## config.mk

```make
export PLATFORM = asap7
export DESIGN_NAME = imm_extender_pipe
export DESIGN_NICKNAME = d
export VERILOG_FILES = /design/src/rtl/imm_extender_pipe.sv
export SDC_FILE = /design/constraint.sdc
export NUM_CORES = 1
export LEC_CHECK = 0
export BUFFER_PORTS_ARGS = -buffer_cell BUFx3_ASAP7_75t_R
export CAP_MARGIN = 20
export CORE_ASPECT_RATIO = 0.5
export CORE_MARGIN = 1.2
export CORE_UTILIZATION = 45
export CORNER = WC
export DETAILED_ROUTE_END_ITERATION = 10
export PLACE_DENSITY = 0.63
export SYNTH_ARGS = -nofsm -noshare
export SYNTH_HDL_FRONTEND = slang
export SYNTH_SLANG_ARGS = --single-unit
```

## constraint.sdc

```tcl
# times in ps, capacitances in fF
create_clock -name clk -period 420 [get_ports clk]
set_input_delay 42 -clock clk [delete_from_list [all_inputs] [get_ports clk]]
set_output_delay 42 -clock clk [all_outputs]
set_load 2 [all_outputs]
```

## src/rtl/imm_extender_pipe.sv

```systemverilog
// Pipelined immediate generator: four extension formats feeding a 2-entry
// valid/ready skid buffer with a registered in_ready.
module imm_extender_pipe #(
  parameter int IN_W  = 16,
  parameter int OUT_W = 32
) (
  input  logic             clk,
  input  logic             reset_n,
  input  logic             in_valid,
  output logic             in_ready,
  input  logic [IN_W-1:0]  in_imm,
  input  logic [1:0]       in_mode,
  output logic             out_valid,
  input  logic             out_ready,
  output logic [OUT_W-1:0] out_data,
  output logic [1:0]       occupancy
);

  // state | meaning
  // EMPTY | no entries buffered, head/tail don't care
  // ONE   | head holds the oldest entry
  // FULL  | head oldest, tail next; upstream is stalled
  typedef enum logic [1:0] {
    EMPTY = 2'd0,
    ONE   = 2'd1,
    FULL  = 2'd2
  } state_t;

  state_t           state, state_nxt;
  logic [OUT_W-1:0] head, head_nxt;
  logic [OUT_W-1:0] tail, tail_nxt;
  logic [OUT_W-1:0] sext, ext;
  logic             push, pop;

  always_comb begin
    sext = {{(OUT_W-IN_W){in_imm[IN_W-1]}}, in_imm};
    ext  = sext;
    case (in_mode)
      2'b00:   ext = sext;
      2'b01:   ext = {{(OUT_W-IN_W){1'b0}}, in_imm};
      2'b10:   ext = {in_imm, {(OUT_W-IN_W){1'b0}}};
      default: ext = {sext[OUT_W-3:0], 2'b00};
    endcase
  end

  assign push = in_valid & in_ready;
  assign pop  = out_valid & out_ready;

  always_comb begin
    state_nxt = state;
    head_nxt  = head;
    tail_nxt  = tail;
    case (state)
      EMPTY: begin
        if (push) begin
          head_nxt  = ext;
          state_nxt = ONE;
        end
      end
      ONE: begin
        if (push && pop) begin
          head_nxt = ext;
        end else if (push) begin
          tail_nxt  = ext;
          state_nxt = FULL;
        end else if (pop) begin
          state_nxt = EMPTY;
        end
      end
      FULL: begin
        // in_ready is low here, so only a pop can happen
        if (pop) begin
          head_nxt  = tail;
          state_nxt = ONE;
        end
      end
      default: state_nxt = EMPTY;
    endcase
  end

  always_ff @(posedge clk) begin
    if (!reset_n) begin
      state    <= EMPTY;
      head     <= '0;
      tail     <= '0;
      in_ready <= 1'b1;
    end else begin
      state    <= state_nxt;
      head     <= head_nxt;
      tail     <= tail_nxt;
      in_ready <= (state_nxt != FULL);
    end
  end

  assign out_valid = (state != EMPTY);
  assign out_data  = out_valid ? head : '0;
  assign occupancy = state;

endmodule

```

After elaboration in Yosys (flattened, before gate mapping) --
Cells that the tools add are included.
Word-level totals: register bits after elaboration 67, output and inout bits 36, ROM bits 0, bits in latches 0, bits of input ports 22, memory bits (writable) 0, word-level logic and storage cells 34, memories 0
Operators by class: reduce and logical (&&, ||, !) cells 7, $mul 0, add/subtract/negate cells 0, shift-type cells 0, bitwise operators 3, equality and inequality tests 8, divide/modulo/power cells 0, mux-type cells 12, order comparisons 0
Operators by type and width (number):
- 32-bit case mux with 3 select lines | 2
- 32-bit 2-to-1 mux | 4
- 2-bit 2-to-1 mux | 5
- 2-bit inequality test, second input constant | 4
- 2-bit case mux with 3 select lines | 1
- 2-bit by 1-bit equality test with 1-bit output, second input constant | 2
- 2-bit equality test, second input constant | 2
- 2-bit logical NOT | 2
- 4-bit AND reduction | 1
- 3-bit AND reduction | 1
- 3-bit nonzero test | 1
- 1-bit bitwise AND | 2
- 2-bit nonzero test | 1
- 1-bit logical AND | 1
- 1-bit inverter | 1

Longest topological paths before layout --
Gate-level depths: netlist of the first run.
depth after elaboration 7, mapped depth 8, mapped depth without buffers 5

Worst setup path before layout of the first run --
No wires, ideal clock.
path type flip-flop to flip-flop, start point reg state[1] (netlist: occupancy[1]), end point reg head[10], slack 15.1 ps, data required time 392.7 ps, data arrival time 377.6 ps, setup time 27.3 ps, buffers on the path 2, clock period less this slack 404.9 ps, cell stages (with the launch flop) 7, path through DFFHQNx1 INVx3 AND3x1 OA31x2 BUFx3 AO32x1 BUFx3
Between the ends: longest elaborated chain between the ends 5, elaborated cells between the ends (all ways) 12, classes of those cells eq/ne (5); mux (1); bitwise (1); reduce/logical (5)
Ends and longest elaborated chain:
- start, declared | RTL line 29 | state_t state, state_nxt;
- start signal, assigned | RTL line 88 | state <= state_nxt;
- 2-bit nonzero test | RTL line 95 | assign out_valid = (state != EMPTY);
- 1-bit bitwise AND | RTL line 47 | assign pop = out_valid & out_ready;
- 1-bit logical AND | RTL line 61 | if (push && pop) begin
- 2-bit inequality test (no source line)
- 4-bit AND reduction (no source line)
- end signal, assigned | RTL line 89 | head <= head_nxt;
- end, declared | RTL line 30 | logic [OUT_W-1:0] head, head_nxt;
Parallel ways exist; a longest one is shown, timed or not. A chain may end at the register's enable or synchronous reset.

Worst setup path after layout of the first run --
start point reg state[0] (netlist: occupancy[0]), end point reg head[25]
The elaborated chain is that of the path after synthesis.

==> results of run 1 <==
worst reg2reg max path: cells and delay by family (launching register included):
kind                   cells  stage delay [ps]
AOI/OAI and AO/OA          2              102
buffers and inverters      3              127
DFF                        1               89
and+or+nand+nor            1               61
path summary, 6_finish.rpt:
path / start / endpoint / slack (ps)
worst min register to register: head[21] / head[21] / 94
worst max-delay path: occupancy[0] / head[25] / 18
worst max register to register: occupancy[0] / head[25] / 18
worst min-delay path: in_imm[1] / tail[1] / 5
power by group through the flow:
| stage | Combinational, W | Sequential [W] | Clock, W |
|---|---|---|---|
| finish | 0.0000748 | 0.000167 | 0.000106 |
| global route | 0.0000794 | 0.000168 | 0.000111 |
| CTS | 0.0000751 | 0.000167 | 0.000107 |
| detailed placement | 0.0000739 | 0.000174 | 0 |
| global placement | 0.0000737 | 0.000174 | 0 |
| floorplan | 0.0000698 | 0.000173 | 0 |
registers in the layout, indices dropped and copies added, names as in the netlist:
name and count:
tail 32, head 32, in_ready 1, occupancy 2
cell usage in the layout (no fill, tap or decap), types with 6 or more instances in the layout:
cell type  instances
OR2x2             14
AND3x1             7
AND2x2            48
OR4x1              6
BUFx2             11
AO22x1            15
OA211x2           38
DFFHQNx1          67
AO32x1            28
BUFx4              9
NAND2x1           64
INVx1             40
BUFx3             60
AO21x1            47
final cells by class:
class | count | area (sq um) | area share
Clock buffer | 10 | 1.12 | 0.0188
Multi-Input combinational cell | 283 | 27.9 | 0.467
Tap cell | 58 | 1.69 | 0.0283
Timing Repair Buffer | 77 | 6.84 | 0.114
Sequential cell | 67 | 19.5 | 0.327
Inverter | 45 | 2.07 | 0.0346
Clock inverter | 6 | 0.583 | 0.00975
timing repair:
action | 4_1_cts | 5_1_grt
resized for setup | 2 | 2
hold buffers | 3 | 0
endpoints found under the setup margin | 33 | 32
endpoints found under the hold margin | 3 | 0
setup buffers | 2 | 0
cloned | 0 | 0
per-layer routing:
metal | up-vias | share of wire | wire length, microns | track usage
M1 | 1596 | - | - | -
M2 | 2098 | 0.44 | 485 | 0.170
M3 | 193 | 0.43 | 478 | 0.125
M4 | 48 | 0.075 | 83 | 0.0270
M5 | 0 | 0.047 | 52 | 0.0251
M6 | 0 | 0 | 0 | 0
M7 | - | 0 | 0 | 0
cells by family after synthesis:
kind of cell / synth area share
simple gates: 0.230
compound gates: 0.255
buf+inv: 0.176
flops: 0.339
stage by stage:
stage / hold slack (ps) / setup WS, ps / total power, W / instance area [sq um]
floorplan: 36.8 / 15.1 / 0.000243 / 57.6
global placement: 72.9 / 40.7 / 0.000247 / 57.7
detailed placement: 73.4 / 36.1 / 0.000247 / 57.7
CTS: 2.91 / 1.43 / 0.000349 / 59.8
global route: 2.11 / 1.24 / 0.000358 / 59.8
finish: 5.00 / 18.5 / 0.000348 / 59.8
==> out/qor.yml, run 1 <==
route:
  viasPerCell: 7.21
  drc_errors: 0
  postRouteAntennaNets: 0
  num_vias: 3935
  drt-pass1-iter-count: 4
  wl_per_cell_microns: 2.01
  first_iter_violations: 100
  totalWireLength_mm: 1.10
power_and_ir_drop:
  vdd_drop_max_mv: 2.06
  leakagePower_nw: 805
  power_frac_seq: 0.481
  power_density_nw_per_um2: 5810
  p_switching_w: 0.000101
  intPower_w: 0.000246
  pwr-share-clk: 0.304
  p_sw_frac: 0.291
  power_frac_comb: 0.215
logic_synthesis:
  synth.distinct_cells: 30
  synthTopCellsByArea: "DFFHQNx1, NAND2x1, OA211x2"
  yosysSeqAreaShare: 0.339
  synth_common_cells: "DFFHQNx1, NAND2x1, BUFx2"
  yosysMostFrequentCell: "DFFHQNx1"
  syn_area_sq_um: 57.6
  ys.warnings.count: 1
  synthesis.instances: 492
  synthFlopType: "DFFHQNx1"
  synth_nets: 514
  syn_avg_cell_area_sq_um: 0.117
  ys_ff_latch: 67
  synth_top_area_frac: 0.339
  async_flop_share: 0
  yosys.area.top_type: "DFFHQNx1"
timing:
  clock.fmax_mhz: 2490
  setup_viol: 0
  finalHoldViolCount: 0
  skew_ps: 5.99
  drv_slew: 0
  rsz0062_at_grt: "false"
  slew_headroom: 0.516
  fin_setup_tns_ps: 0
  period_share: 0.956
  tightest_slew_ps: 155
  layout_min_cycle_time_ps: 402
layout:
  n_antenna_cell: 0
  final_cells: 546
  drive_above_1_share: 0.422
  syn_to_final_growth_pct: 3.80
  utilization: 0.479
  num-fill-cells: 744
  layout.nets: 505
critical_path:
  setup.worst_path.start_class: "register"
  worst_path_max_delay_cell: "DFFHQNx1"
  worstSetupPathType: "reg -> reg"
  cp_max_fo: 12
  cp-end-kind: "register"
  cp.arrival_ps: 473
  required_ps: 491
  critPathMostFrequentCell: "BUFx2"
  r2r_cells: 6
  path_buf_inv: 3
  critPathTopFamily: "buffers and inverters"
  path_cells: "BUFx2, BUFx2, AND3x1, OA31x2, BUFx3, AO32x1"
  cp.depth: 6
  max_stage_delay_ps: 89
floorplanning:
  initial_core_util: 0.462
  die_h_microns: 10.4
  die_x_microns: 18.4
  core_area_sq_um: 125
  die_area_sq_um: 191
  rows: 29
  io_pins: 58
clock_tree:
  cts_buffers: 9
  cts_buffer_depth: 2
  cts.sinks: 67
  clk_pin_slew_ps: 37
  cts_tree: "done"
  htree_num_levels: 3
  root_buffer: "BUFx4"
  clock_latency_ps: 93
min_path:
  holdPathStages: 3
  min-delay-path-class: "in -> reg"
outcome:
  status: "completed"
global_routing:
  grt_overflow_total: 0
  grt_pass1_wl_mm: 1.75
  grtUsageTotal: 0.0707
  grt_max_degree: 35
  grt_pass1_vias: 3628
flow_run:
  cap_violations: 0
placement:
  routabilityCongestion: 0.529
  io_buffers: 57
  dp_hpwl_microns: 773
  place_inst: 525
Note: power is estimated with default switching activity, not from simulation.
==> run 2: changes to the inputs <==
- ABC_CLOCK_PERIOD_IN_PS: default -> 355
- PLACE_DENSITY: 0.63 -> 0.66
- clock period: 420 -> 355 ps (I/O delays scaled with it)
==> run 2 against run 1 <==
Effect of this change:
- the flow now finishes with violations (setup timing)
- cell area up 15%
- largest cell class unchanged
- combinational power up 55%
- cell count up 5.7%
- global-route usage up 0.51 points
- worst setup slack worse by 45 ps
- clock power up 10%
- maximum frequency up 5.4%
- count of clock-buffer cells in the layout up 3
- flip-flop and latch count unchanged
- critical path type unchanged
- register-to-register slack worse by 45 ps
==> out/qor.yml, run 2 (synthesis results as in run 1) <==
layout:
  utilization: 0.550  # +0.0710
  n_antenna_cell: 0  # unchanged
  stdcell_area_sq_um: 68.6  # +15%
  seq_area_sq_um: 19.5  # unchanged
  most-common-layout-cells: "DFFHQNx1, NAND2x1, BUFx6f"
  layout.nets: 538  # +6.5%
  syn_to_final_growth_pct: 19.2
  layout_commonest_cell: "DFFHQNx1"
  multi_input_area_sq_um: 30.4  # +8.6%
  drive_above_1_share: 0.474  # +0.0519
  num-fill-cells: 647  # -13%
route:
  drc_errors: 0  # unchanged
  drt-pass1-iter-count: 3  # -1
  num_vias: 4210  # +7.0%
  totalWireLength_mm: 1.23  # +12%
  first_iter_violations: 74  # -26%
  postRouteAntennaNets: 0  # unchanged
  wl_per_cell_microns: 2.13  # +5.9%
  viasPerCell: 7.30  # +1.2%
clock_tree:
  cts_buffers: 9  # unchanged
  cts_buffer_depth: 2  # unchanged
  htree_num_levels: 3  # unchanged
  clk_pin_slew_ps: 32  # -5 ps
  cts_tree: "done"
  root_buffer: "BUFx4"
  cts.sinks: 67  # unchanged
  clock_latency_ps: 91  # -2 ps
outcome:
  violations: "setup timing"
  status: "finished, violations left"
floorplanning:
  initial_core_util: 0.462  # unchanged
  die_x_microns: 18.4  # unchanged
  die_area_sq_um: 191  # unchanged
  core_area_sq_um: 125  # unchanged
  die_h_microns: 10.4  # unchanged
  rows: 29  # unchanged
  io_pins: 58  # unchanged
placement:
  routabilityCongestion: 0.545  # +3.0%
  dp_hpwl_microns: 786  # +1.7%
  io_buffers: 57  # unchanged
  pre_cts_ws_ps: -1.42  # -37.5 ps
  place_area_sq_um: 59.4  # +3.1%
global_routing:
  grt_pass1_vias: 3720  # +2.5%
  grtUsageTotal: 0.0759  # +0.00513
  grt_pass1_wl_mm: 1.87  # +6.4%
  grt_overflow_total: 0  # unchanged
  grt_max_degree: 37  # +5.7%
timing:
  layout_min_cycle_time_ps: 381  # -20.4 ps
  period_share: 1.07  # +0.118
  finalHoldViolCount: 0  # unchanged
  tightest_slew_ps: 168  # +13.2 ps
  setup_viol: 97  # +97
  rsz0062_at_grt: "true"
  skew_ps: 5.10  # -0.895 ps
  slew_headroom: 0.475  # -0.0412
  clock.fmax_mhz: 2620  # +5.4%
  drv_slew: 0  # unchanged
  timing.final.ws_setup_ps: -26.1  # -44.6 ps
  hold-worst-slack_ps: 8.98  # +3.99 ps
critical_path:
  setup.worst_path.start_class: "register"
  cp.arrival_ps: 451  # -22 ps
  critPathTopFamily: "buffers and inverters"
  required_ps: 425  # -66 ps
  path_buf_inv: 4  # +1
  cp_max_fo: 8  # -4
  cp-end-kind: "register"
  worst_path_max_delay_cell: "DFFHQNx1"
  worstSetupPathType: "reg -> reg"
  path_cells: "BUFx3, INVx3, OR5x1, BUFx6f, BUFx12f, NAND2x1, OA211x2"
  max_stage_delay_ps: 89  # about the same
min_path:
  min-delay-path-class: "in -> reg"
power_and_ir_drop:
  power_density_nw_per_um2: 6300  # +8.4%
  leakagePower_nw: 1110  # +38%
  vdd_drop_max_mv: 2.06  # -0.11%
  p_total_w: 0.000433  # +24%
flow_run:
  cap_violations: 0  # unchanged
[run 2: changes by cell type in the layout (fill, tap and decap cells not counted), moves of 2 or more]
cell | previous run | this run
AND2x2 | 48 | 16
BUFx6f | 3 | 53
BUFx3 | 60 | 28
INVx3 | 4 | 2
BUFx5 | 3 | 0
BUFx12f | 0 | 5
BUFx4f | 0 | 3
INVx5 | 2 | 0
AND2x4 | 1 | 33
NAND2x2 | 0 | 7
NAND2x1 | 64 | 57
AND3x1 | 7 | 5
BUFx2 | 11 | 23
[run 2: layout make-up]
cell class / instances / area share
Clock inverter: 1 / 0.00106
Multi-Input combinational cell: 283 / 0.442
Tap cell: 58 / 0.0246
Sequential cell: 67 / 0.285
Clock buffer: 13 / 0.0215
Timing Repair Buffer: 110 / 0.195
Inverter: 45 / 0.0312
[run 2: worst reg2reg max path, stage by stage (launching register included)]
cell and delay (ps):
DFFHQNx1 89, BUFx3 38, INVx3 14, OR5x1 83, BUFx6f 42, BUFx12f 34, NAND2x1 20, OA211x2 41
[run 2: power by group]
part	switching (W)	total, W	internal (W)
Combinational	0.0000519	0.000116	0.0000635
Clock	0.0000598	0.000117	0.0000577
Sequential	0.00000558	0.000199	0.000193
Total	0.000117	0.000433	0.000314
[run 2: what timing repair did]
item | CTS | global route
gates resized for setup | 78 | 40
setup endpoints to repair | 68 | 99
endpoints found under the hold margin | 5 | 1
pin swaps | 9 | 6
hold buffers | 6 | 1
gates cloned | 5 | 3
setup buffers | 6 | 2
[run 2: per-stage QoR]
stage	TNS, ps	std cells
global placement	-1.90	540
CTS	-1144	571
finish	-1726	577
floorplan	-2189	492
detailed placement	-5.43	540
global route	-2699	577
[run 2: layer usage]
layer | routed length (microns) | share of wire | GRT usage
M7 | 0 | 0 | 0
M6 | 0 | 0 | 0
M5 | 48 | 0.039 | 0.0253
M4 | 121 | 0.098 | 0.0264
M3 | 534 | 0.43 | 0.129
M2 | 527 | 0.43 | 0.192
[run 2: worst paths after layout]
kind / startpoint / endpoint / slack, ps / cells past startpoint
setup / recovery: occupancy[1] / tail[11] / -26 / 7
hold reg to reg: head[23] / head[23] / 97 / 2
hold / removal: in_mode[0] / tail[16] / 9 / 3
setup reg to reg: occupancy[1] / tail[11] / -26 / 7
==> run 3: changes to the inputs <==
- RECOVER_POWER: default -> 50
==> run 3 against run 2 <==
Effect of this change:
- the flow still finishes with violations (setup timing)
- sequential share of layout area barely moved
- highest routed layer unchanged
- first-iteration DRC count unchanged
- flip-flop and latch count unchanged
- maximum frequency about the same
- critical path type unchanged
- cell count unchanged
- non-clock buffer count unchanged
- total power hardly changed
- via count unchanged
- global-route usage unchanged
- critical path depth stayed put
- sequential power about the same
==> out/qor.yml, run 3 (synthesis results as in run 1) <==
outcome:
  status: "finished, violations left"
  violations: "setup timing"
floorplanning:
  die_area_sq_um: 191  # unchanged
  initial_core_util: 0.462  # unchanged
  die_x_microns: 18.4  # unchanged
  die_h_microns: 10.4  # unchanged
  io_pins: 58  # unchanged
  core_area_sq_um: 125  # unchanged
  rows: 29  # unchanged
route:
  viasPerCell: 7.30  # unchanged
  postRouteAntennaNets: 0  # unchanged
  wl_per_cell_microns: 2.13  # unchanged
  totalWireLength_mm: 1.23  # unchanged
  drt-pass1-iter-count: 3  # unchanged
  first_iter_violations: 74  # unchanged
  num_vias: 4210  # unchanged
  drc_errors: 0  # unchanged
global_routing:
  grt_pass1_wl_mm: 1.87  # unchanged
  grt_pass1_vias: 3720  # unchanged
  grt_max_degree: 37  # unchanged
  grtUsageTotal: 0.0759  # unchanged
  grt_overflow_total: 0  # unchanged
timing:
  timing.final.ws_setup_ps: -26.1  # +0.0131 ps
  skew_ps: 5.10  # unchanged
  rsz0062_at_grt: "true"
  slew_headroom: 0.475  # unchanged
  setup_viol: 97  # unchanged
  layout_min_cycle_time_ps: 381  # -0.0131 ps
  clock.fmax_mhz: 2620  # about the same
  tightest_slew_ps: 168  # unchanged
  fin_setup_tns_ps: -1725  # +0.450 ps
  period_share: 1.07  # about the same
  drv_slew: 0  # unchanged
  finalHoldViolCount: 0  # unchanged
layout:
  drive_above_1_share: 0.472  # -0.00193
  most-common-layout-cells: "DFFHQNx1, NAND2x1, BUFx6f"
  n_antenna_cell: 0  # unchanged
  syn_to_final_growth_pct: 19.1  # about the same
  layout_commonest_cell: "DFFHQNx1"
  layout.nets: 538  # unchanged
  num-fill-cells: 647  # unchanged
clock_tree:
  clk_pin_slew_ps: 32  # about the same
  root_buffer: "BUFx4"
  clock_latency_ps: 91  # about the same
  cts.sinks: 67  # unchanged
  cts_buffers: 9  # unchanged
  htree_num_levels: 3  # unchanged
  cts_tree: "done"
  cts_buffer_depth: 2  # unchanged
placement:
  io_buffers: 57  # unchanged
  routabilityCongestion: 0.545  # unchanged
  dp_hpwl_microns: 786  # unchanged
critical_path:
  max_stage_delay_ps: 89  # about the same
  cp-end-kind: "register"
  setup.worst_path.start_class: "register"
  worstSetupPathType: "reg -> reg"
  worst_path_max_delay_cell: "DFFHQNx1"
  path_cells: "BUFx3, INVx3, OR5x1, BUFx6f, BUFx12f, NAND2x1, OA211x2"
  required_ps: 425  # about the same
  cp.arrival_ps: 451  # about the same
  cp_max_fo: 8  # unchanged
power_and_ir_drop:
  leakagePower_nw: 1110  # about the same
  power_density_nw_per_um2: 6300  # about the same
  p_total_w: 0.000433  # about the same
  vdd_drop_max_mv: 2.06  # about the same
flow_run:
  cap_violations: 0  # unchanged
min_path:
  min-delay-path-class: "in -> reg"
==> run 3: cell types whose count changed in the layout (fill, tap and decap cells not counted) <==
cell / before / now
INVx2: 2 / 1
INVx1: 40 / 41
==> run 3: layout make-up <==
type                            instances  area (sq um)  area share
Clock buffer                           13          1.47      0.0215
Clock inverter                          1        0.0729     0.00106
Inverter                               45          2.13      0.0310
Multi-Input combinational cell        283          30.4       0.442
Sequential cell                        67          19.5       0.285
Tap cell                               58          1.69      0.0246
Timing Repair Buffer                  110          13.4       0.195
==> run 3: stage by stage <==
step                      cells   util  cell area (sq um)  hold slack [ps]  setup WS, ps
final                       577  0.550               68.6             8.98         -26.1
after global routing        577  0.550               68.6             4.92         -34.9
after CTS                   571  0.531               66.3            0.260         -17.7
after detailed placement    540  0.477               59.4             66.7         -1.42
after global placement      540  0.477               59.4             66.0         -1.14
after floorplan             492      -               57.9             30.3         -47.2
==> run 3: worst paths after layout <==
path,from,endpoint,slack [ps],depth (start not counted)
max,occupancy[1],tail[11],-26,7
min reg2reg,head[23],head[23],97,2
max reg2reg,occupancy[1],tail[11],-26,7
min,in_mode[0],tail[16],9,3
==> run 3: where the power goes <==
part           switching (W)  total [W]  internal [W]
registers         0.00000556   0.000199      0.000193
clock network      0.0000598   0.000117     0.0000577
logic              0.0000519   0.000116     0.0000635
==> run 3: per-layer routing <==
| layer | wire, microns | up-vias | GRT usage |
|---|---|---|---|
| M1 | - | 1660 | - |
| M2 | 527 | 2233 | 0.192 |
| M3 | 534 | 271 | 0.129 |
| M4 | 121 | 46 | 0.0264 |
| M5 | 48 | 0 | 0.0253 |
| M6 | 0 | 0 | 0 |
| M7 | 0 | - | 0 |
==> run 3: critical path, delay by kind of cell (launching register included) <==
family	cells	cell delay (ps)
buffers and inverters	4	126
DFF	1	89
AOI/OAI and AO/OA	1	41
and+or+nand+nor	2	100
==> run 3: timing repair <==
item                       4_1_cts  5_1_grt
setup endpoints to repair       68       99
hold buffers                     6        1
hold endpoints to repair         5        1
gates cloned                     5        3
pin swaps                        9        6
setup buffers                    6        2
resized for setup               78       40
